--- config.mk ---
export PLATFORM = ihp-sg13g2
export DESIGN_NAME = multdiv_seq_flat
export DESIGN_NICKNAME = d
export VERILOG_FILES = /design/src/rtl/multdiv_seq_pkg.sv /design/src/rtl/multdiv_seq_if.sv /design/src/rtl/csa_32bit.sv /design/src/rtl/multdiv_seq_ctrl.sv /design/src/rtl/multdiv_seq.sv /design/src/flat_wrapper.sv
export SDC_FILE = /design/constraint.sdc
export NUM_CORES = 1
export LEC_CHECK = 0
export ABC_AREA = 1
export BUFFER_PORTS_ARGS = -buffer_cell sg13g2_buf_2
export CORE_MARGIN = 20
export CORE_UTILIZATION = 50
export CTS_CLUSTER_DIAMETER = 40
export CTS_CLUSTER_SIZE = 7
export DETAILED_ROUTE_END_ITERATION = 8
export GPL_ROUTABILITY_DRIVEN = 0
export PLACE_DENSITY_LB_ADDON = 0.12
export SETUP_SLACK_MARGIN = 0.3
export SLEW_MARGIN = 20
export SYNTH_ARGS = -nofsm -noshare
export SYNTH_HDL_FRONTEND = slang
export SYNTH_SLANG_ARGS = --single-unit
--- constraint.sdc ---
create_clock -name clock -period 4.7 [get_ports clock]
set_input_delay 0.47 -clock clock [delete_from_list [all_inputs] [get_ports clock]]
set_output_delay 0.47 -clock clock [all_outputs]
set_load 0.01 [all_outputs]
--- src/rtl/multdiv_seq_pkg.sv ---
// rtl/multdiv_seq_pkg.sv - shared widths, state encoding and helpers for the multiply/divide unit
package multdiv_defs;

  localparam int WIDTH = 32;
  localparam int ITER  = WIDTH;
  localparam logic [5:0] LAST_CNT = 6'(ITER - 1);

  typedef enum logic [1:0] {
    S_IDLE = 2'd0,
    S_MUL  = 2'd1,
    S_DIV  = 2'd2,
    S_DONE = 2'd3
  } state_t;

  function automatic logic [WIDTH-1:0] magnitude(input logic [WIDTH-1:0] v);
    return v[WIDTH-1] ? (~v + WIDTH'(1)) : v;
  endfunction

endpackage

--- src/rtl/multdiv_seq_if.sv ---
// rtl/multdiv_seq_if.sv - operand/start/result bundle between execute stage and multiply/divide unit
interface multdiv_seq_if;
  import multdiv_defs::*;

  logic [WIDTH-1:0] data_operandA;
  logic [WIDTH-1:0] data_operandB;
  logic             ctrl_MULT;
  logic             ctrl_DIV;
  logic [WIDTH-1:0] data_result;
  logic             data_exception;
  logic             data_resultRDY;

  modport master (
    output data_operandA, data_operandB, ctrl_MULT, ctrl_DIV,
    input  data_result, data_exception, data_resultRDY
  );

  modport slave (
    input  data_operandA, data_operandB, ctrl_MULT, ctrl_DIV,
    output data_result, data_exception, data_resultRDY
  );

endinterface

--- src/rtl/csa_32bit.sv ---
// rtl/csa_32bit.sv - 32-bit carry-select adder with carry in/out
module csa_32bit (
  input  logic [31:0] i_a,
  input  logic [31:0] i_b,
  input  logic        i_cin,
  output logic [31:0] o_sum,
  output logic        o_cout
);

  logic [16:0] w_lo;
  logic [16:0] w_hi0;
  logic [16:0] w_hi1;

  assign w_lo  = {1'b0, i_a[15:0]} + {1'b0, i_b[15:0]} + {16'd0, i_cin};
  assign w_hi0 = {1'b0, i_a[31:16]} + {1'b0, i_b[31:16]};
  assign w_hi1 = {1'b0, i_a[31:16]} + {1'b0, i_b[31:16]} + 17'd1;

  assign o_sum[15:0]           = w_lo[15:0];
  assign {o_cout, o_sum[31:16]} = w_lo[16] ? w_hi1 : w_hi0;

endmodule

--- src/rtl/multdiv_seq_ctrl.sv ---
// rtl/multdiv_seq_ctrl.sv - sequencing FSM and iteration counter for the multiply/divide unit
module multdiv_ctrl
  import multdiv_defs::*;
(
  input  logic clock,
  input  logic reset,
  input  logic i_start_mul,
  input  logic i_start_div,
  output logic o_busy,
  output logic o_done
);

  state_t     r_state;
  logic [5:0] r_cnt;

  // A new start always wins, so an operation in flight is dropped without a DONE.
  always_ff @(posedge clock or negedge reset) begin
    if (!reset) begin
      r_state <= S_IDLE;
      r_cnt   <= 6'd0;
    end else if (i_start_mul) begin
      r_state <= S_MUL;
      r_cnt   <= 6'd0;
    end else if (i_start_div) begin
      r_state <= S_DIV;
      r_cnt   <= 6'd0;
    end else begin
      case (r_state)
        S_MUL, S_DIV: begin
          r_cnt <= r_cnt + 6'd1;
          if (r_cnt == LAST_CNT) r_state <= S_DONE;
        end
        S_DONE:  r_state <= S_IDLE;
        default: r_state <= S_IDLE;
      endcase
    end
  end

  assign o_busy = (r_state == S_MUL) || (r_state == S_DIV);
  assign o_done = (r_state == S_DONE);

endmodule

--- src/rtl/multdiv_seq.sv ---
// rtl/multdiv_seq.sv - multi-cycle signed 32-bit shift-add multiplier / restoring divider
module multdiv_seq
  import multdiv_defs::*;
(
  input  logic          clock,
  input  logic          reset,
  multdiv_seq_if.slave  bus
);

  logic             w_start;
  logic             w_start_div;
  logic             w_busy;
  logic             w_done;

  logic             r_is_mul;
  logic             r_neg;
  logic             r_divz;
  logic [WIDTH-1:0] r_opb;
  logic [WIDTH-1:0] r_acc;
  logic [WIDTH-1:0] r_lo;
  logic [WIDTH-1:0] r_result;
  logic             r_exc;
  logic             r_rdy;

  logic [WIDTH-1:0] w_add_a;
  logic [WIDTH-1:0] w_add_b;
  logic [WIDTH-1:0] w_sum;
  logic             w_cout;
  logic             w_no_borrow;
  logic [WIDTH-1:0] w_acc_next;
  logic [WIDTH-1:0] w_lo_next;

  logic [2*WIDTH-1:0] w_prod;
  logic [2*WIDTH-1:0] w_prod_s;
  logic [WIDTH-1:0]   w_quot_s;
  logic               w_mul_exc;
  logic [WIDTH-1:0]   w_fin_res;
  logic               w_fin_exc;

  assign w_start     = bus.ctrl_MULT | bus.ctrl_DIV;
  assign w_start_div = bus.ctrl_DIV & ~bus.ctrl_MULT;

  multdiv_ctrl u_ctrl (
    .clock       (clock),
    .reset       (reset),
    .i_start_mul (bus.ctrl_MULT),
    .i_start_div (w_start_div),
    .o_busy      (w_busy),
    .o_done      (w_done)
  );

  // MUL: acc += multiplicand when lo[0]; DIV: trial subtract of divisor from shifted remainder.
  assign w_add_a = r_is_mul ? r_acc : {r_acc[WIDTH-2:0], r_lo[WIDTH-1]};
  assign w_add_b = r_is_mul ? (r_lo[0] ? r_opb : '0) : ~r_opb;

  csa_32bit u_add (
    .i_a    (w_add_a),
    .i_b    (w_add_b),
    .i_cin  (~r_is_mul),
    .o_sum  (w_sum),
    .o_cout (w_cout)
  );

  // Shifted remainder is 33 bits; its top bit is acc[31], so no borrow if that or the carry is set.
  assign w_no_borrow = r_acc[WIDTH-1] | w_cout;

  always_comb begin
    w_acc_next = r_acc;
    w_lo_next  = r_lo;
    if (r_is_mul) begin
      w_acc_next = {w_cout, w_sum[WIDTH-1:1]};
      w_lo_next  = {w_sum[0], r_lo[WIDTH-1:1]};
    end else begin
      w_acc_next = w_no_borrow ? w_sum : w_add_a;
      w_lo_next  = {r_lo[WIDTH-2:0], w_no_borrow};
    end
  end

  assign w_prod    = {r_acc, r_lo};
  assign w_prod_s  = r_neg ? (~w_prod + 64'd1) : w_prod;
  assign w_quot_s  = r_neg ? (~r_lo + WIDTH'(1)) : r_lo;
  assign w_mul_exc = ~((&w_prod_s[2*WIDTH-1:WIDTH-1]) | ~(|w_prod_s[2*WIDTH-1:WIDTH-1]));

  // A positive quotient with bit 31 set can only come from 0x80000000 / -1.
  assign w_fin_res = r_is_mul ? w_prod_s[WIDTH-1:0] : (r_divz ? '0 : w_quot_s);
  assign w_fin_exc = r_is_mul ? w_mul_exc : (r_divz | (~r_neg & r_lo[WIDTH-1]));

  always_ff @(posedge clock or negedge reset) begin
    if (!reset) begin
      r_is_mul <= 1'b0;
      r_neg    <= 1'b0;
      r_divz   <= 1'b0;
      r_opb    <= '0;
      r_acc    <= '0;
      r_lo     <= '0;
      r_result <= '0;
      r_exc    <= 1'b0;
      r_rdy    <= 1'b0;
    end else begin
      r_rdy <= w_done;
      if (w_done) begin
        r_result <= w_fin_res;
        r_exc    <= w_fin_exc;
      end
      if (w_start) begin
        r_is_mul <= bus.ctrl_MULT;
        r_neg    <= bus.data_operandA[WIDTH-1] ^ bus.data_operandB[WIDTH-1];
        r_divz   <= (bus.data_operandB == '0);
        r_opb    <= magnitude(bus.data_operandB);
        r_lo     <= magnitude(bus.data_operandA);
        r_acc    <= '0;
      end else if (w_busy) begin
        r_acc <= w_acc_next;
        r_lo  <= w_lo_next;
      end
    end
  end

  assign bus.data_result    = r_result;
  assign bus.data_exception = r_exc;
  assign bus.data_resultRDY = r_rdy;

endmodule

--- src/flat_wrapper.sv ---
// flat-port wrapper written by rule: the top's interface ports become plain ports
module multdiv_seq_flat import multdiv_defs::*;
  (clock, reset, bus_data_operandA, bus_data_operandB, bus_ctrl_MULT, bus_ctrl_DIV, bus_data_result, bus_data_exception, bus_data_resultRDY);
  multdiv_seq_if bus_i ();
  input  logic clock;
  input  logic reset;
  input wire logic [$bits(bus_i.data_operandA)-1:0] bus_data_operandA;
  input wire logic [$bits(bus_i.data_operandB)-1:0] bus_data_operandB;
  input wire logic [$bits(bus_i.ctrl_MULT)-1:0] bus_ctrl_MULT;
  input wire logic [$bits(bus_i.ctrl_DIV)-1:0] bus_ctrl_DIV;
  output wire logic [$bits(bus_i.data_result)-1:0] bus_data_result;
  output wire logic [$bits(bus_i.data_exception)-1:0] bus_data_exception;
  output wire logic [$bits(bus_i.data_resultRDY)-1:0] bus_data_resultRDY;
  assign bus_i.data_operandA = bus_data_operandA;
  assign bus_i.data_operandB = bus_data_operandB;
  assign bus_i.ctrl_MULT = bus_ctrl_MULT;
  assign bus_i.ctrl_DIV = bus_ctrl_DIV;
  assign bus_data_result = bus_i.data_result;
  assign bus_data_exception = bus_i.data_exception;
  assign bus_data_resultRDY = bus_i.data_resultRDY;
  multdiv_seq u_core (.clock(clock), .reset(reset), .bus(bus_i));
endmodule
--- ihp-sg13g2_excerpts/config.mk ---
# From ihp-sg13g2/config.mk (excerpt)
# The design's config.mk overrides what is set with ?=.
export DONT_USE_CELLS += \
sg13g2_lgcp_1 \
sg13g2_sighold \
sg13g2_slgcp_1 \
sg13g2_dfrbp_2
export CORE_MARGIN ?= 17.5
export PLACE_DENSITY ?= 0.65
export MIN_ROUTING_LAYER    ?= Metal2
export MAX_ROUTING_LAYER    ?= Metal5
--- ihp-sg13g2_excerpts/tech.lef ---
# From ihp-sg13g2/lef/sg13g2_tech.lef (excerpt)
LAYER Metal1
  TYPE ROUTING ;
  DIRECTION HORIZONTAL ;
  PITCH 0.42 ;
  WIDTH 0.16 ;
END Metal1
LAYER Metal2
  TYPE ROUTING ;
  DIRECTION VERTICAL ;
  PITCH 0.48 ;
  WIDTH 0.20 ;
END Metal2
LAYER Metal3
  TYPE ROUTING ;
  DIRECTION HORIZONTAL ;
  PITCH 0.42 ;
  WIDTH 0.20 ;
END Metal3
LAYER Metal4
  TYPE ROUTING ;
  DIRECTION VERTICAL ;
  PITCH 0.48 ;
  WIDTH 0.20 ;
END Metal4
LAYER Metal5
  TYPE ROUTING ;
  DIRECTION HORIZONTAL ;
  PITCH 0.42 ;
  WIDTH 0.20 ;
END Metal5
# From ihp-sg13g2/lef/sg13g2_stdcell.lef (excerpt)
SITE CoreSite
  CLASS CORE ;
  SIZE 0.48 BY 3.78 ;
END CoreSite
--- ihp-sg13g2_excerpts/setRC.tcl ---
# From ihp-sg13g2/setRC.tcl (excerpt)
# kohm/um and pF/um, for estimates until the routed wires are extracted.
set_layer_rc -layer Metal2 -resistance 2.53519E-03 -capacitance 1.69121E-04
set_layer_rc -layer Metal3 -resistance 1.54329E-03 -capacitance 1.82832E-04
set_layer_rc -layer Metal4 -resistance 6.31424E-04 -capacitance 1.66454E-04
set_layer_rc -layer Metal5 -resistance 6.84051E-04 -capacitance 8.57431E-05
set_wire_rc -signal -resistance 2.07259E-03 -capacitance 1.73072E-04
set_wire_rc -clock -resistance 2.48603E-03 -capacitance 1.44812E-04
--- ihp-sg13g2_excerpts/cells.lib ---
/* An excerpt, not the whole library; the values are those that the flow read. Cells: for some kinds
   of gate, the type with the most instances after synthesis of the first run. It also covers part
   of the worst setup path after synthesis of the first run. Some of that path's arcs have their
   delay table, with only the index points near the path's slews and loads. Everything else is left
   out. */
/* ihp-sg13g2/lib/sg13g2_stdcell_typ_1p20V_25C.lib */
library (sg13g2_stdcell_typ_1p20V_25C) {
  delay_model : table_lookup;
  capacitive_load_unit (1,pf);
  leakage_power_unit : "1pW";
  time_unit : "1ns";
  voltage_unit : "1V";
  nom_temperature : 25;
  nom_voltage : 1.2;
  operating_conditions (sg13g2_stdcell_typ_1p20V_25C) {
    process : 1;
    temperature : 25;
    voltage : 1.2;
  }
  lu_table_template (TIMING_DELAY_7x7ds1) {
    variable_1 : input_net_transition;
    variable_2 : total_output_net_capacitance;
  }
  cell (sg13g2_buf_16) {
    area : 45.36;
    pin (X) {
      direction : "output";
      function : "A";
      timing () {
        related_pin : "A";
        timing_sense : positive_unate;
        timing_type : combinational;
        cell_fall (TIMING_DELAY_7x7ds1) {
          index_1 ("0.0186, 0.0966, 0.174");
          index_2 ("0.001, 0.3744, 0.624");
          values ( \
            "0.0631229, 0.12956, 0.165312", \
            "0.100157, 0.167888, 0.203552", \
            "0.124746, 0.194519, 0.230303" \
          );
        }
      }
    }
    pin (A) {
      direction : "input";
      capacitance : 0.0170499;
    }
  }
  cell (sg13g2_dfrbpq_1) {
    area : 48.9888;
    cell_leakage_power : 510.516;
    pin (Q) {
      direction : "output";
      function : "IQ";
      timing () {
        related_pin : "CLK";
        timing_sense : non_unate;
        timing_type : rising_edge;
        cell_fall (TIMING_DELAY_7x7ds1) {
          index_1 ("0.0186, 0.0966");
          index_2 ("0.001, 0.0234, 0.039");
          values ( \
            "0.154285, 0.209118, 0.243731", \
            "0.191894, 0.246853, 0.281603" \
          );
        }
      }
    }
    pin (CLK) {
      direction : "input";
      capacitance : 0.00276968;
    }
    pin (D) {
      direction : "input";
      capacitance : 0.00141962;
    }
    pin (RESET_B) {
      direction : "input";
      capacitance : 0.00508666;
    }
    ff (IQ,IQN) {
      clear : "RESET_B'";
      clocked_on : "CLK";
      next_state : "D";
    }
  }
  cell (sg13g2_inv_1) {
    area : 5.4432;
    cell_leakage_power : 63.0032;
    pin (Y) {
      direction : "output";
      function : "!(A)";
    }
    pin (A) {
      direction : "input";
      capacitance : 0.00286745;
    }
  }
  cell (sg13g2_inv_8) {
    area : 18.144;
    pin (Y) {
      direction : "output";
      function : "!(A)";
      timing () {
        related_pin : "A";
        timing_sense : negative_unate;
        timing_type : combinational;
        cell_rise (TIMING_DELAY_7x7ds1) {
          index_1 ("0.0186, 0.0966");
          index_2 ("0.001, 0.1872");
          values ( \
            "0.0163317, 0.0846279", \
            "0.0300496, 0.127015" \
          );
        }
      }
    }
    pin (A) {
      direction : "input";
      capacitance : 0.0224507;
    }
  }
  cell (sg13g2_nand2_1) {
    area : 7.2576;
    cell_leakage_power : 81.2456;
    pin (Y) {
      direction : "output";
      function : "!(A*B)";
    }
    pin (A) {
      direction : "input";
      capacitance : 0.00288593;
    }
    pin (B) {
      direction : "input";
      capacitance : 0.00297812;
    }
  }
  cell (sg13g2_nand2_2) {
    area : 10.8864;
    pin (Y) {
      direction : "output";
      function : "!(A*B)";
      timing () {
        related_pin : "A";
        timing_sense : negative_unate;
        timing_type : combinational;
        cell_rise (TIMING_DELAY_7x7ds1) {
          index_1 ("0.0966, 0.174");
          index_2 ("0.001, 0.0468");
          values ( \
            "0.0389719, 0.129352", \
            "0.0479238, 0.162963" \
          );
        }
      }
    }
    pin (A) {
      direction : "input";
      capacitance : 0.00559162;
    }
    pin (B) {
      direction : "input";
      capacitance : 0.00571313;
    }
  }
  cell (sg13g2_nor2_1) {
    area : 7.2576;
    cell_leakage_power : 82.9235;
    pin (Y) {
      direction : "output";
      function : "!(A+B)";
    }
    pin (A) {
      direction : "input";
      capacitance : 0.00304068;
    }
    pin (B) {
      direction : "input";
      capacitance : 0.00291906;
    }
  }
  cell (sg13g2_nor3_2) {
    area : 16.3296;
    pin (Y) {
      direction : "output";
      function : "!(A+B+C)";
      timing () {
        related_pin : "C";
        timing_sense : negative_unate;
        timing_type : combinational;
        cell_rise (TIMING_DELAY_7x7ds1) {
          index_1 ("0.0186, 0.0966, 0.174");
          index_2 ("0.001, 0.0468, 0.078");
          values ( \
            "0.0462979, 0.253526, 0.390759", \
            "0.0695274, 0.282839, 0.420789", \
            "0.0837911, 0.313448, 0.451341" \
          );
        }
      }
    }
    pin (A) {
      direction : "input";
      capacitance : 0.00575969;
    }
    pin (B) {
      direction : "input";
      capacitance : 0.0057518;
    }
    pin (C) {
      direction : "input";
      capacitance : 0.00557185;
    }
  }
  cell (sg13g2_o21ai_1) {
    area : 9.072;
    cell_leakage_power : 126.64;
    pin (Y) {
      direction : "output";
      function : "!((A1+A2)*B1)";
    }
    pin (A1) {
      direction : "input";
      capacitance : 0.00337155;
    }
    pin (A2) {
      direction : "input";
      capacitance : 0.0033406;
    }
    pin (B1) {
      direction : "input";
      capacitance : 0.00320963;
    }
  }
}
# --- After elaboration in Yosys (flattened, before gate mapping) ---
# Index checks and enable logic that the tools add are counted.
totals:
  word_cells: 74
  output_inout_bits: 34
  in_bits: 68
  regBits: 141
classes:
  n_reduce_logical: 7
  n_mux: 25
  eq_ne: 5
  n_bitwise: 17
  addsub: 9
ops:
  columns: ["op", "count"]
  rows:
  - ["two-way mux 32 bit", 15]
  - ["NOT 32 bit", 4]
  - ["adder 32 x 1 -> 32 bit, second input constant", 3]
  - ["adder 64 x 1 -> 64 bit, second input constant", 1]
  - ["two-way mux 64 bit", 1]
  - ["NOT 64 bit", 1]
  - ["adder 16 x 16 -> 17 bit", 2]
  - ["AND reduction 33 bit", 1]
  - ["OR reduction 33 bit", 1]
  - ["logical NOT 32 bit", 1]
  - ["two-way mux 6 bit", 3]
  - ["adder 17 x 1 -> 17 bit", 1]
  - ["adder 17 x 1 -> 17 bit, second input constant", 1]
  - ["two-way mux 17 bit", 1]
  - ["two-way mux 2 bit", 4]
  - ["adder 6 x 1 -> 6 bit, second input constant", 1]
  - ["== test 6 x 5 -> 1 bit, second input constant", 1]
  - ["NOT 1 bit", 5]
  - ["== test 2 bit, second input constant", 2]
  - ["!= test 4 bit, second input constant", 1]
  - ["OR 1 bit", 4]
  - ["nonzero test 3 bit", 1]
  - ["AND 1 bit", 2]
  - ["== test 2 x 1 -> 1 bit, second input constant", 1]
  - ["other kinds (5)", 5]

# --- Depth between registers and ports, before layout ---
# Gate-level depths: netlist of the first run.
depth:
  ltp_word: 10
  ltp_mapped: 40
  mapped_depth_nobuf: 35

# --- Cells and area by module ---
# A second synthesis of the first run with hierarchy kept.
hier_totals:
  hier_cells: 1787
  area_unflattened_um2: 21125.7
modules_own_cells:
  columns: ["module", "area_each_um2", "n_inst", "cells_per_inst"]
  rows:
  - ["multdiv_seq", 18014.0, 1, 1484]
  - ["csa_32bit", 2333.3, 1, 249]
  - ["multdiv_ctrl", 778.3, 1, 54]

# --- Worst setup path after synthesis of the first run ---
# No wires, ideal clock.
synth_timing:
  path_type: "register -> register"
  start: "register u_core.r_lo[0]"
  end: "register u_core.r_exc (netlist: u_core.bus.data_exception)"
  setup_slack_ns: 1.530
  setup_ns: 0.123
  arrival_time_ns: 3.047
  path_stages_with_launch: 34
  cell_sequence: "dfrbpq_1 buf_16 inv_8 nand4_1 nor2_2 nand2_2 nor2_2 nand2_2 nor2_2 nand2_2 nor3_2 nand2_2 nor2_2 nand2_2 nor3_2 nand2_2 nor2_2 nand2_2 nor3_2 nand4_1 buf_4 nor3_2 buf_8 nand4_1 nor3_2 buf_8 nand4_1 nand2_2 nand3_1 xnor2_1 nor3_2 nand2_2 nand3_1 a21oi_1"
synth_via:
  elab_chain_len: 8
synth_rtl:
  columns: ["element", "line", "source"]
  rows:
  - ["from (decl)", "multdiv_seq.sv:20", "logic [WIDTH-1:0] r_lo;"]
  - ["from (signal assigned)", "multdiv_seq.sv:110", "r_lo <= magnitude(bus.data_operandA);"]
  - ["from (signal assigned)", "multdiv_seq.sv:114", "r_lo <= w_lo_next;"]
  - ["NOT 64 bit (*)", "multdiv_seq.sv:80", "assign w_prod_s = r_neg ? (~w_prod + 64'd1) : w_prod;"]
  - ["adder 64 x 1 -> 64 bit (*)", "multdiv_seq.sv:80", null]
  - ["two-way mux 64 bit (*)", "multdiv_seq.sv:80", null]
  - ["OR reduction 33 bit", "multdiv_seq.sv:82", "assign w_mul_exc = ~((&w_prod_s[2*WIDTH-1:WIDTH-1]) | ~(|w_prod_s[2*WIDTH-1:WIDTH-1]));"]
  - ["NOT 1 bit", "multdiv_seq.sv:82", null]
  - ["OR 1 bit (*)", "multdiv_seq.sv:82", null]
  - ["NOT 1 bit (*)", "multdiv_seq.sv:82", null]
  - ["two-way mux 1 bit (*)", "multdiv_seq.sv:86", "assign w_fin_exc = r_is_mul ? w_mul_exc : (r_divz | (~r_neg & r_lo[WIDTH-1]));"]
  - ["to (signal assigned)", "multdiv_seq.sv:103", "r_exc <= w_fin_exc;"]
  - ["to (decl)", "multdiv_seq.sv:22", "logic r_exc;"]
# Every way passes the cells marked *; elsewhere a longest branch is shown, timed or not.
# A chain may end at the register's enable or synchronous reset.

# --- Final worst setup path of the first run ---
# Ends and elaborated chain as after synthesis.

# --- The excerpt's cells in the synthesized netlist of the first run ---
synth_cells_by_type:
  columns: ["cell_type", "count", "area_um2"]
  rows:
  - ["nand2_1", 406, 2946.6]
  - ["nor2_1", 258, 1872.5]
  - ["o21ai_1", 189, 1714.6]
  - ["inv_1", 147, 800.2]
  - ["dfrbpq_1", 141, 6907.4]
  - ["nand2_2", 22, 239.5]
  - ["nor3_2", 14, 228.6]
  - ["buf_16", 3, 136.1]
  - ["inv_8", 3, 54.4]
  - ["types not in the excerpt (29)", 672, 7729.9]
  - ["total", 1855, 22629.8]

# --- Cell delays on the worst setup path before layout of the first run ---
# No wires, ideal clock.
synth_launch:
  path_type: "register -> register"
  launch_clk_at_ns: 0.0000
synth_arcs:
  columns: ["cell_type", "arc", "edges", "input_slew_ns", "fanout", "output_load_pF", "arc_delay_ns", "t_out_ns"]
  rows:
  - ["dfrbpq_1", "CLK to Q", "rise to fall", 0.0000, 1, 0.0168, 0.1839, 0.1839]
  - ["buf_16", "A to X", "fall to fall", 0.0597, 5, 0.0364, 0.0890, 0.2729]
  - ["inv_8", "A to Y", "fall to rise", 0.0241, 5, 0.0163, 0.0231, 0.2960]
  - ["nand4_1", "D to Y", "rise to fall", 0.0172, 3, 0.0113, 0.1646, 0.4606]
  - ["nor2_2", "B to Y", "fall to rise", 0.1603, 2, 0.0087, 0.0933, 0.5539]
  - ["nand2_2", "A to Y", "rise to fall", 0.0772, 2, 0.0083, 0.0620, 0.6158]
  - ["nor2_2", "B to Y", "fall to rise", 0.0472, 2, 0.0087, 0.0637, 0.6795]
  - ["nand2_2", "A to Y", "rise to fall", 0.0582, 2, 0.0083, 0.0561, 0.7356]
  - ["nor2_2", "B to Y", "fall to rise", 0.0439, 2, 0.0087, 0.0626, 0.7982]
  - ["nand2_2", "A to Y", "rise to fall", 0.0576, 3, 0.0114, 0.0634, 0.8616]
  - ["nor3_2", "C to Y", "fall to rise", 0.0522, 2, 0.0087, 0.0915, 0.9531]
  - ["nand2_2", "A to Y", "rise to fall", 0.0947, 2, 0.0083, 0.0674, 1.0205]
  - ["[10 not listed]", null, null, null, null, null, null, null]
  - ["buf_8", "A to X", "rise to rise", 0.0990, 7, 0.0205, 0.1022, 1.9970]
  - ["nand4_1", "A to Y", "rise to fall", 0.0275, 2, 0.0082, 0.1183, 2.1152]
  - ["nor3_2", "C to Y", "fall to rise", 0.1385, 3, 0.0173, 0.1563, 2.2715]
  - ["buf_8", "A to X", "rise to rise", 0.1563, 10, 0.0319, 0.1252, 2.3967]
  - ["nand4_1", "A to Y", "rise to fall", 0.0355, 1, 0.0055, 0.0991, 2.4958]
  - ["nand2_2", "A to Y", "fall to rise", 0.1041, 4, 0.0139, 0.0659, 2.5617]
  - ["nand3_1", "A to Y", "rise to fall", 0.0534, 2, 0.0101, 0.1130, 2.6746]
  - ["xnor2_1", "B to Y", "fall to fall", 0.1104, 1, 0.0058, 0.1276, 2.8022]
  - ["nor3_2", "B to Y", "fall to rise", 0.0557, 1, 0.0060, 0.0988, 2.9010]
  - ["nand2_2", "B to Y", "rise to fall", 0.0826, 1, 0.0029, 0.0577, 2.9586]
  - ["nand3_1", "B to Y", "fall to rise", 0.0326, 1, 0.0030, 0.0404, 2.9990]
  - ["a21oi_1", "A1 to Y", "rise to fall", 0.0362, 1, 0.0014, 0.0480, 3.0469]
synth_path_end:
  arrival_time_ns: 3.0469
  required_time_ns: 4.5772
  setup_slack_ns: 1.5302

==> results.cfg, run 1 <==
[setup_path]
r2r.worst_path.cells = 32
cpMaxStageDelayCell = nand4_1
crit_path_start_kind = flip-flop
crit_required_ns = 4.95
crit_path_max_fanout = 7
cp_common_cell = nand2_2
cp.arrival_ns = 4.29
critPathMaxStageDelay_ns = 0.33
critical_path_class = flip-flop to flip-flop
end_kind = flip-flop

[sta]
drv_fanout = 1
period_share = 0.8584
clock_skew_ns = 0.008503
layout_min_cycle_time_ns = 4.035
clock.fmax_ghz = 0.2479
timing_hold_violations_final = 0
tightestPinTransition_ns = 0.4539
fin_setup_tns_ns = 0
rsz0062_at_grt = true
finalSetupViolCount = 0
setup_slack_ns = 0.6654
relSlewSlack = 0.8190
final_max_slew_viol_count = 0

[clocking]
cts.htree.levels = 5
clock_sinks = 141
clock_latency_ns = 0.37
cts_tree = done
clk_pin_slew_ns = 0.03
clockBufferDepth = 3
cts_buffers = 49
cts_root_buf = buf_8
cts_hold_buf = 0

[status]
status = finished with violations
violations = fanout limit

[routing]
drtAntennaViolNets = 0
wl_per_cell_um = 22.80
drt_iter0_drc = 437
via_per_inst = 5.867
drt_first_pass_iters = 4
drc_errors = 0
routed_wirelength_mm = 46.47
num_vias = 11960

[die]
num_io_pins = 102
die_y_um = 252.8
well_tap_count = 0
die_area_um2 = 63880
floorplan.initialDensity = 0.5131
die_w_um = 252.8
rows = 55
coreArea_um2 = 44110

[cells_and_area]
final-seq-area_um2 = 6909
final.fill_count = 2641
multiInputGateArea_um2 = 12600
areaGrowthSynthToFinish_pct = 6.742
diodes = 0
post-route-util = 0.5477
drive_above_1_share = 0.1075
num-nets-final = 2095

[placed_design]
io_buffers = 101
dpl_worst_slack_ns = 0.4961
dp.final_hpwl_mm = 37.17

[logic_synthesis]
ys_ff_latch = 141
synth_mux_area_frac = 0
synth_top_cell_by_area = dfrbpq_1
synthTopCellsByArea = dfrbpq_1 31%, nand2_1 13%, nor2_1 8.3%, o21ai_1 7.6%, buf_8 5.6%
synth_comb_area_leader = simple AND/OR/NAND/NOR gates
synth_cell_types = 38
synth-simple-area-share = 0.3347
synth-main-ff-cell = dfrbpq_1
avgSynthCellArea_um2 = 12.20
synth_compound_area_frac = 0.1459
synth_nets = 1923
synth_top_area_frac = 0.3052
syn_inst = 1855
synth.most_common_cell = nand2_1
ys_seq_area_frac = 0.3052
synth-xor-area-share = 0.07633
netlist_area_um2 = 22630
synth_warnings = 1
synthTopCellsByCount = 406 x nand2_1, 258 x nor2_1, 189 x o21ai_1

[global_route]
antenna_found_initial = 0
grt_pass1_vias = 12120
grt_usage = 0.09520
grt_pass1_wl_mm = 74.02
grt_max_degree = 17
overflow = 0

[power]
p_per_area_nw_per_um2 = 186.2
power_mw = 4.498
p_leak_nw = 1351
ir_drop_mv = 4.136

[worst_hold_path]
min_path_cells = 2
hold_path.class = primary input to flip-flop

[flow_run]
drv_cap = 0
==> timing repair <==
action / in CTS / in global routing
setup buffers: 0 / 14
endpoints found under the setup margin: 0 / 33
gates resized for setup: 0 / 3
==> kinds of logic (layout without fill, tap and decap cells) <==
kind of cell | Yosys count | in the layout
and+or+nand+nor | 934 | 934
AOI/OAI and AO/OA | 355 | 355
buffers and inverters | 306 | 489
DFF | 141 | 141
xor gates and xnor gates | 119 | 119
==> layout make-up <==
type	count	share of cell area
Inverter	157	0.03808
Sequential cell	141	0.2860
Clock buffer	49	0.06227
Clock inverter	13	0.002929
Timing Repair Buffer	270	0.08893
Multi-Input combinational cell	1408	0.5218
==> worst max-delay path: cells and delay by family (launching register included) <==
| family | cells | cell delay, ns |
|---|---|---|
| compound gates | 1 | 0.06 |
| simple gates | 28 | 3.20 |
| flops | 1 | 0.26 |
| xor+xnor | 1 | 0.14 |
| buf+inv | 2 | 0.26 |
==> report_power, final <==
part | internal, mW | total [mW] | switching, mW
clock network | 1.02 | 1.48 | 0.464
registers | 1.87 | 1.98 | 0.110
logic | 0.398 | 1.04 | 0.639
total | 3.28 | 4.50 | 1.21
==> placed cells by master (no fill, tap or decap), types with 2 or more instances in the layout <==
cell	Yosys	layout
a22oi_1	33	33
buf_1	70	166
a21oi_2	2	2
nand2b_1	24	24
nor3_2	14	14
nor2_2	11	11
inv_2	3	3
or2_1	5	5
xor2_1	36	36
nand2b_2	3	3
nor2_1	258	258
nor3_1	13	13
nand3b_1	5	5
nand3_1	100	100
inv_1	147	160
inv_4	4	4
nand2_1	406	406
nor2b_1	14	14
inv_8	3	3
a21oi_1	128	128
buf_16	3	16
and2_1	7	7
buf_2	7	104
nand4_1	45	45
dfrbpq_1	141	140
buf_8	54	33
o21ai_1	189	189
a21o_1	2	2
nand2_2	22	22
xnor2_1	83	83
nor4_1	3	3
==> metal layers <==
metal	GRT usage	routed length, um	up-vias
Metal2	0.2124	22690	5357
Metal5	0	0	-
Metal3	0.1718	22890	172
Metal1	-	-	6428
Metal4	0	890	0
==> per-stage QoR <==
stage	hold slack [ns]	cell area, um2	std cells
floorplan	0.2617	22630	1855
global placement	0.2718	22480	1962
detailed placement	0.2778	22480	1962
CTS	0.2347	24050	2024
global route	0.2339	24160	2038
finish	0.2542	24160	2038
==> sequential cells by signal, summed over array words and instances (netlist names) <==
register and flops:
u_core.bus.data_exception 1, u_core.r_is_mul 1, u_core.r_neg 1, u_core.r_opb 32
u_core.r_acc 32, u_core.r_lo 32, u_core.r_divz 1, u_core.bus.data_result 32
u_core.u_ctrl.r_state 2, u_core.bus.data_resultRDY 1, u_core.u_ctrl.r_cnt 6
==> worst paths after layout <==
kind                                                  from                         end  slack [ns]
worst max-delay path                        u_core.r_lo[0]   u_core.bus.data_exception        0.67
worst min-delay path                         bus_ctrl_MULT    u_core.u_ctrl.r_state[1]        0.25
worst max register to register              u_core.r_lo[0]   u_core.bus.data_exception        0.67
worst min register to register  u_core.bus.data_result[29]  u_core.bus.data_result[29]        0.28
max in group asynchronous                            reset   u_core.bus.data_result[6]        3.12
min in group asynchronous                            reset            u_core.r_opb[11]        0.55
(Power assumes the default switching activity.)
==> run 2: changes to the inputs <==
--- a/config.mk
+++ b/config.mk
@@ -7,13 +7,12 @@
 export LEC_CHECK = 0
 export ABC_AREA = 1
 export BUFFER_PORTS_ARGS = -buffer_cell sg13g2_buf_2
-export CORE_MARGIN = 20
 export CORE_UTILIZATION = 50
 export CTS_CLUSTER_DIAMETER = 40
-export CTS_CLUSTER_SIZE = 7
 export DETAILED_ROUTE_END_ITERATION = 8
 export GPL_ROUTABILITY_DRIVEN = 0
 export PLACE_DENSITY_LB_ADDON = 0.12
+export RECOVER_POWER = 100
 export SETUP_SLACK_MARGIN = 0.3
 export SLEW_MARGIN = 20
 export SYNTH_ARGS = -nofsm -noshare
==> run 2 against run 1 <==
The flow still finishes with violations (fanout limit). Combinational power barely moved. Non-clock buffer count fell by 9. Total power fell by 0.80%. Final cell count fell by 0.44%. Worst hold slack improved by 0.0013 ns. Maximum frequency fell by 2.8%. Register-to-register slack got worse by 0.12 ns. Setup slack got worse by 0.12 ns. Sequential share of layout area rose by 0.25 points. Sequential cell count did not move. Final area fell by 0.88%.
==> results.cfg, run 2 (synthesis gave the netlist of run 1 again) <==
[sta]
drv_fanout = 1
fin_setup_tns_ns = 0
layout_min_cycle_time_ns = 4.152
relSlewSlack = 0.8309
setup_slack_ns = 0.5478
final_max_slew_viol_count = 0
clock_skew_ns = 0.01036
timing_hold_violations_final = 0
holdWs_ns = 0.2555
finalSetupViolCount = 0
period_share = 0.8834
rsz0062_at_grt = true
tightestPinTransition_ns = 0.4241
clock.fmax_ghz = 0.2408

[die]
coreArea_um2 = 44110
die_w_um = 247.8
num_io_pins = 102
die_y_um = 247.8
floorplan.initialDensity = 0.5131
well_tap_count = 0
rows = 55
die_area_um2 = 61380

[routing]
wl_per_cell_um = 22.40
drtAntennaViolNets = 0
drc_errors = 0
drt_first_pass_iters = 4
drt_iter0_drc = 658
num_vias = 11960
via_per_inst = 5.894
routed_wirelength_mm = 45.46

[cells_and_area]
mostFrequentLayoutCells = 407 x nand2_1, 265 x nor2_1, 191 x buf_1, 189 x o21ai_1, 162 x inv_1
diodes = 0
areaGrowthSynthToFinish_pct = 5.804
drive_above_1_share = 0.08280
multiInputGateArea_um2 = 12530
final_cells = 2029
final_cell_area_um2 = 23940
final-seq-area_um2 = 6907
num-nets-final = 2086
post-route-util = 0.5429
final_common_cell = nand2_1
final.fill_count = 2699

[setup_path]
cpMaxStageDelayCell = dfrbpq_1
crit_path_max_fanout = 8
end_kind = flip-flop
cp_common_cell = nand2_2
crit_required_ns = 4.95
critical_path_class = flip-flop to flip-flop
crit_path_start_kind = flip-flop
critPathMaxStageDelay_ns = 0.26
cp.arrival_ns = 4.41

[status]
violations = fanout limit
status = finished with violations

[clocking]
cts.htree.levels = 5
clockBufferDepth = 3
cts_buffers = 49
clock_sinks = 141
cts_tree = done
cts_root_buf = buf_8
clk_pin_slew_ns = 0.03
clock_latency_ns = 0.37

[global_route]
grt_pass1_wl_mm = 72.80
antenna_found_initial = 0
grt_max_degree = 17
grt_pass1_vias = 12110
overflow = 0
grt_usage = 0.09762

[placed_design]
place_area_um2 = 22460
place_inst = 1959
io_buffers = 101
dpl_worst_slack_ns = 0.4858
dp.final_hpwl_mm = 36.40

[power]
ir_drop_mv = 6.636
power_mw = 4.461
p_leak_nw = 1352
p_per_area_nw_per_um2 = 186.3

[flow_run]
drv_cap = 0

[worst_hold_path]
hold_path.class = primary input to flip-flop
run 2: cell count changes in the layout (fill, tap and decap cells not counted), moves of 5 or more:
cell	change
buf_2	-36
nor2_1	+7
nor2_2	-7
nor3_1	+5
nor3_2	-5
buf_1	+25
run 2: metal layers:
layer / track usage / routed length (um)
Metal2: 0.2161 / 21940
Metal3: 0.1770 / 22500
Metal4: 0.0003545 / 1010
Metal5: 0 / 5
run 2: cell type report:
| cell class | count | share of cell area |
|---|---|---|
| multi-input cells | 1408 | 0.5232 |
| flip-flops and latches | 141 | 0.2885 |
| repair buffers | 261 | 0.08487 |
| clock buffers | 49 | 0.06282 |
| inverters | 157 | 0.03766 |
| clock inverters | 13 | 0.002955 |
run 2: final timing paths:
| path | startpoint | end | slack (ns) | depth (start not counted) |
|---|---|---|---|---|
| worst max-delay path | u_core.r_lo[0] | u_core.bus.data_exception | 0.55 | 33 |
| worst min-delay path | bus_ctrl_MULT | u_core.u_ctrl.r_state[1] | 0.26 | 2 |
| worst max register to register | u_core.r_lo[0] | u_core.bus.data_exception | 0.55 | 33 |
| worst min register to register | u_core.bus.data_result[29] | u_core.bus.data_result[29] | 0.28 | 2 |
| max in group asynchronous | reset | u_core.bus.data_result[26] | 3.03 | 6 |
| min in group asynchronous | reset | u_core.r_opb[22] | 0.46 | 1 |
run 2: critical path, delay by kind of cell (launching register included):
family | cells | cell delay, ns
AND/OR/NAND/NOR | 28 | 3.21
buffers and inverters | 3 | 0.37
flip-flops | 1 | 0.26
XOR/XNOR | 1 | 0.11
AO/OA/AOI/OAI | 1 | 0.07
run 2: what timing repair did:
action	in CTS	in global routing
endpoints found under the setup margin	0	34
setup buffers	0	8
hold buffers	0	0
resized for setup	0	3
run 2: power breakdown:
part / switching, mW / total (mW) / internal, mW
logic: 0.636 / 1.01 / 0.376
registers: 0.107 / 1.98 / 1.87
clock network: 0.455 / 1.47 / 1.02
==> run 3: changes to the inputs <==
--- a/config.mk
+++ b/config.mk
@@ -8,6 +8,7 @@
 export ABC_AREA = 1
 export BUFFER_PORTS_ARGS = -buffer_cell sg13g2_buf_2
 export CORE_UTILIZATION = 50
+export CTS_BUF_LIST = sg13g2_buf_8
 export CTS_CLUSTER_DIAMETER = 40
 export DETAILED_ROUTE_END_ITERATION = 8
 export GPL_ROUTABILITY_DRIVEN = 0
==> constraint.sdc (replaced) <==
create_clock -name clock -period 4.7 [get_ports clock]
set_input_delay 1.41 -clock clock [delete_from_list [all_inputs] [get_ports clock]]
set_output_delay 1.41 -clock clock [all_outputs]
set_load 0.01 [all_outputs]
==> run 3 against run 2 <==
The run still ends with fanout limit unresolved. Setup slack worse by 0.20 ns. Sequential share of layout area is 0.25 points higher. Clock power fell by 20%. Total power down 6.6%. Critical path type is now primary input to flip-flop. Critical endpoint is now u_core.r_lo[30].
==> results.cfg, run 3 (synthesis gave the netlist of run 1 again) <==
[setup_path]
critical_path_class = primary input to flip-flop
r2r_slack_ns = 0.53
cp.arrival_ns = 4.53
cp-startpoint = bus_data_operandA[0]
crit_path_max_fanout = 4
endpoint = u_core.r_lo[30]
r2r.worst_path.cells = 34
critPathMaxStageDelay_ns = 0.18
end_kind = flip-flop
crit_required_ns = 4.88
cpMaxStageDelayCell = nor2b_1
crit_path_start_kind = primary input
r2r_end = u_core.bus.data_exception
r2r_start = u_core.r_lo[0]
cp_common_cell = inv_1

[routing]
wl_per_cell_um = 21.82
drtAntennaViolNets = 0
drt_iter0_drc = 689
drt_first_pass_iters = 5
routed_wirelength_mm = 44.46
num_vias = 11850
drc_errors = 0
via_per_inst = 5.815

[clocking]
cts.htree.levels = 5
cts_hold_buf = 0
cts_tree = done
clock_sinks = 141
cts_root_buf = buf_8
clockBufferDepth = 3
clk_pin_slew_ns = 0.03
clock_latency_ns = 0.31
cts_buffers = 49

[sta]
clock_skew_ns = 0.01055
period_share = 0.9267
relSlewSlack = 0.8402
drv_fanout = 1
finalSetupViolCount = 0
clock.fmax_ghz = 0.2296
layout_min_cycle_time_ns = 4.356
holdWs_ns = 0.2830
tightestPinTransition_ns = 0.4006
fin_setup_tns_ns = 0
final_max_slew_viol_count = 0
timing_hold_violations_final = 0
rsz0062_at_grt = true

[power]
ir_drop_mv = 6.471
p_per_area_nw_per_um2 = 175.5
p_leak_nw = 1359

[cells_and_area]
diodes = 0
final_common_cell = nand2_1
drive_above_1_share = 0.09028
mostFrequentLayoutCells = 407 x nand2_1, 261 x nor2_1, 194 x buf_1, 189 x o21ai_1, 161 x inv_1
areaGrowthSynthToFinish_pct = 4.906
final.fill_count = 2699
num-nets-final = 2095

[die]
die_area_um2 = 61380
die_w_um = 247.8
coreArea_um2 = 44110
well_tap_count = 0
floorplan.initialDensity = 0.5131
rows = 55
num_io_pins = 102
die_y_um = 247.8

[global_route]
grt_max_degree = 17
grt_pass1_wl_mm = 70.93
antenna_found_initial = 0
grt_usage = 0.09557
overflow = 0
grt_pass1_vias = 11900

[worst_hold_path]
hold_path.class = flip-flop to flip-flop

[status]
violations = fanout limit
status = finished with violations

[placed_design]
io_buffers = 101
dp.final_hpwl_mm = 35.80

[flow_run]
drv_cap = 0
==> run 3: worst min path at each step <==
stage	startpoint	endpoint	slack [ns]	cells past startpoint
after floorplan	u_core.u_ctrl.r_cnt[4]	u_core.u_ctrl.r_cnt[4]	0.26	2
after global placement	u_core.u_ctrl.r_cnt[4]	u_core.u_ctrl.r_cnt[4]	0.27	2
after detailed placement	u_core.u_ctrl.r_cnt[4]	u_core.u_ctrl.r_cnt[4]	0.28	2
after CTS	u_core.bus.data_result[2]	u_core.bus.data_result[2]	0.29	2
after global routing	u_core.bus.data_result[30]	u_core.bus.data_result[30]	0.30	2
final	u_core.bus.data_result[30]	u_core.bus.data_result[30]	0.28	2
==> run 3: critical path, delay by kind of cell <==
kind	cells	cell delay (ns)
buf+inv	10	0.56
simple gates	23	2.49
compound gates	1	0.07
==> run 3: cell type report <==
cell class	instances	area [um2]	area share
clock buffers	49	1156	0.04868
multi-input cells	1408	12580	0.5299
clock inverters	13	70.76	0.002981
flip-flops and latches	141	6907	0.2909
inverters	157	914.5	0.03852
repair buffers	270	2112	0.08896
==> run 3: what timing repair did <==
action / in CTS / in global routing
endpoints found under the hold margin: 0 / 0
gates resized for setup: 0 / 10
endpoints found under the setup margin: 0 / 34
setup buffers: 0 / 10
==> run 3: where the power goes <==
group | switching (mW) | internal (mW)
combinational | 0.626 | 0.382
clock | 0.412 | 0.770
sequential | 0.107 | 1.87
==> run 3: routing by layer <==
metal / global-route usage / routed length, um
Metal5: 0 / 0
Metal4: 0 / 620
Metal3: 0.1723 / 21850
Metal2: 0.2132 / 21990
==> run 3: stage by stage <==
step	utilization	setup slack [ns]	power (mW)	cells	cell area (um2)
2_1_floorplan	-	0.6908	2.774	1855	22630
3_3_place_gp	0.5107	0.2976	2.992	1966	22530
3_5_place_dp	0.5107	0.1616	3.008	1966	22530
4_1_cts	0.5385	0.4839	4.196	2028	23750
5_1_grt	0.5383	0.08397	4.385	2038	23740
6_report	0.5383	0.3443	4.167	2038	23740
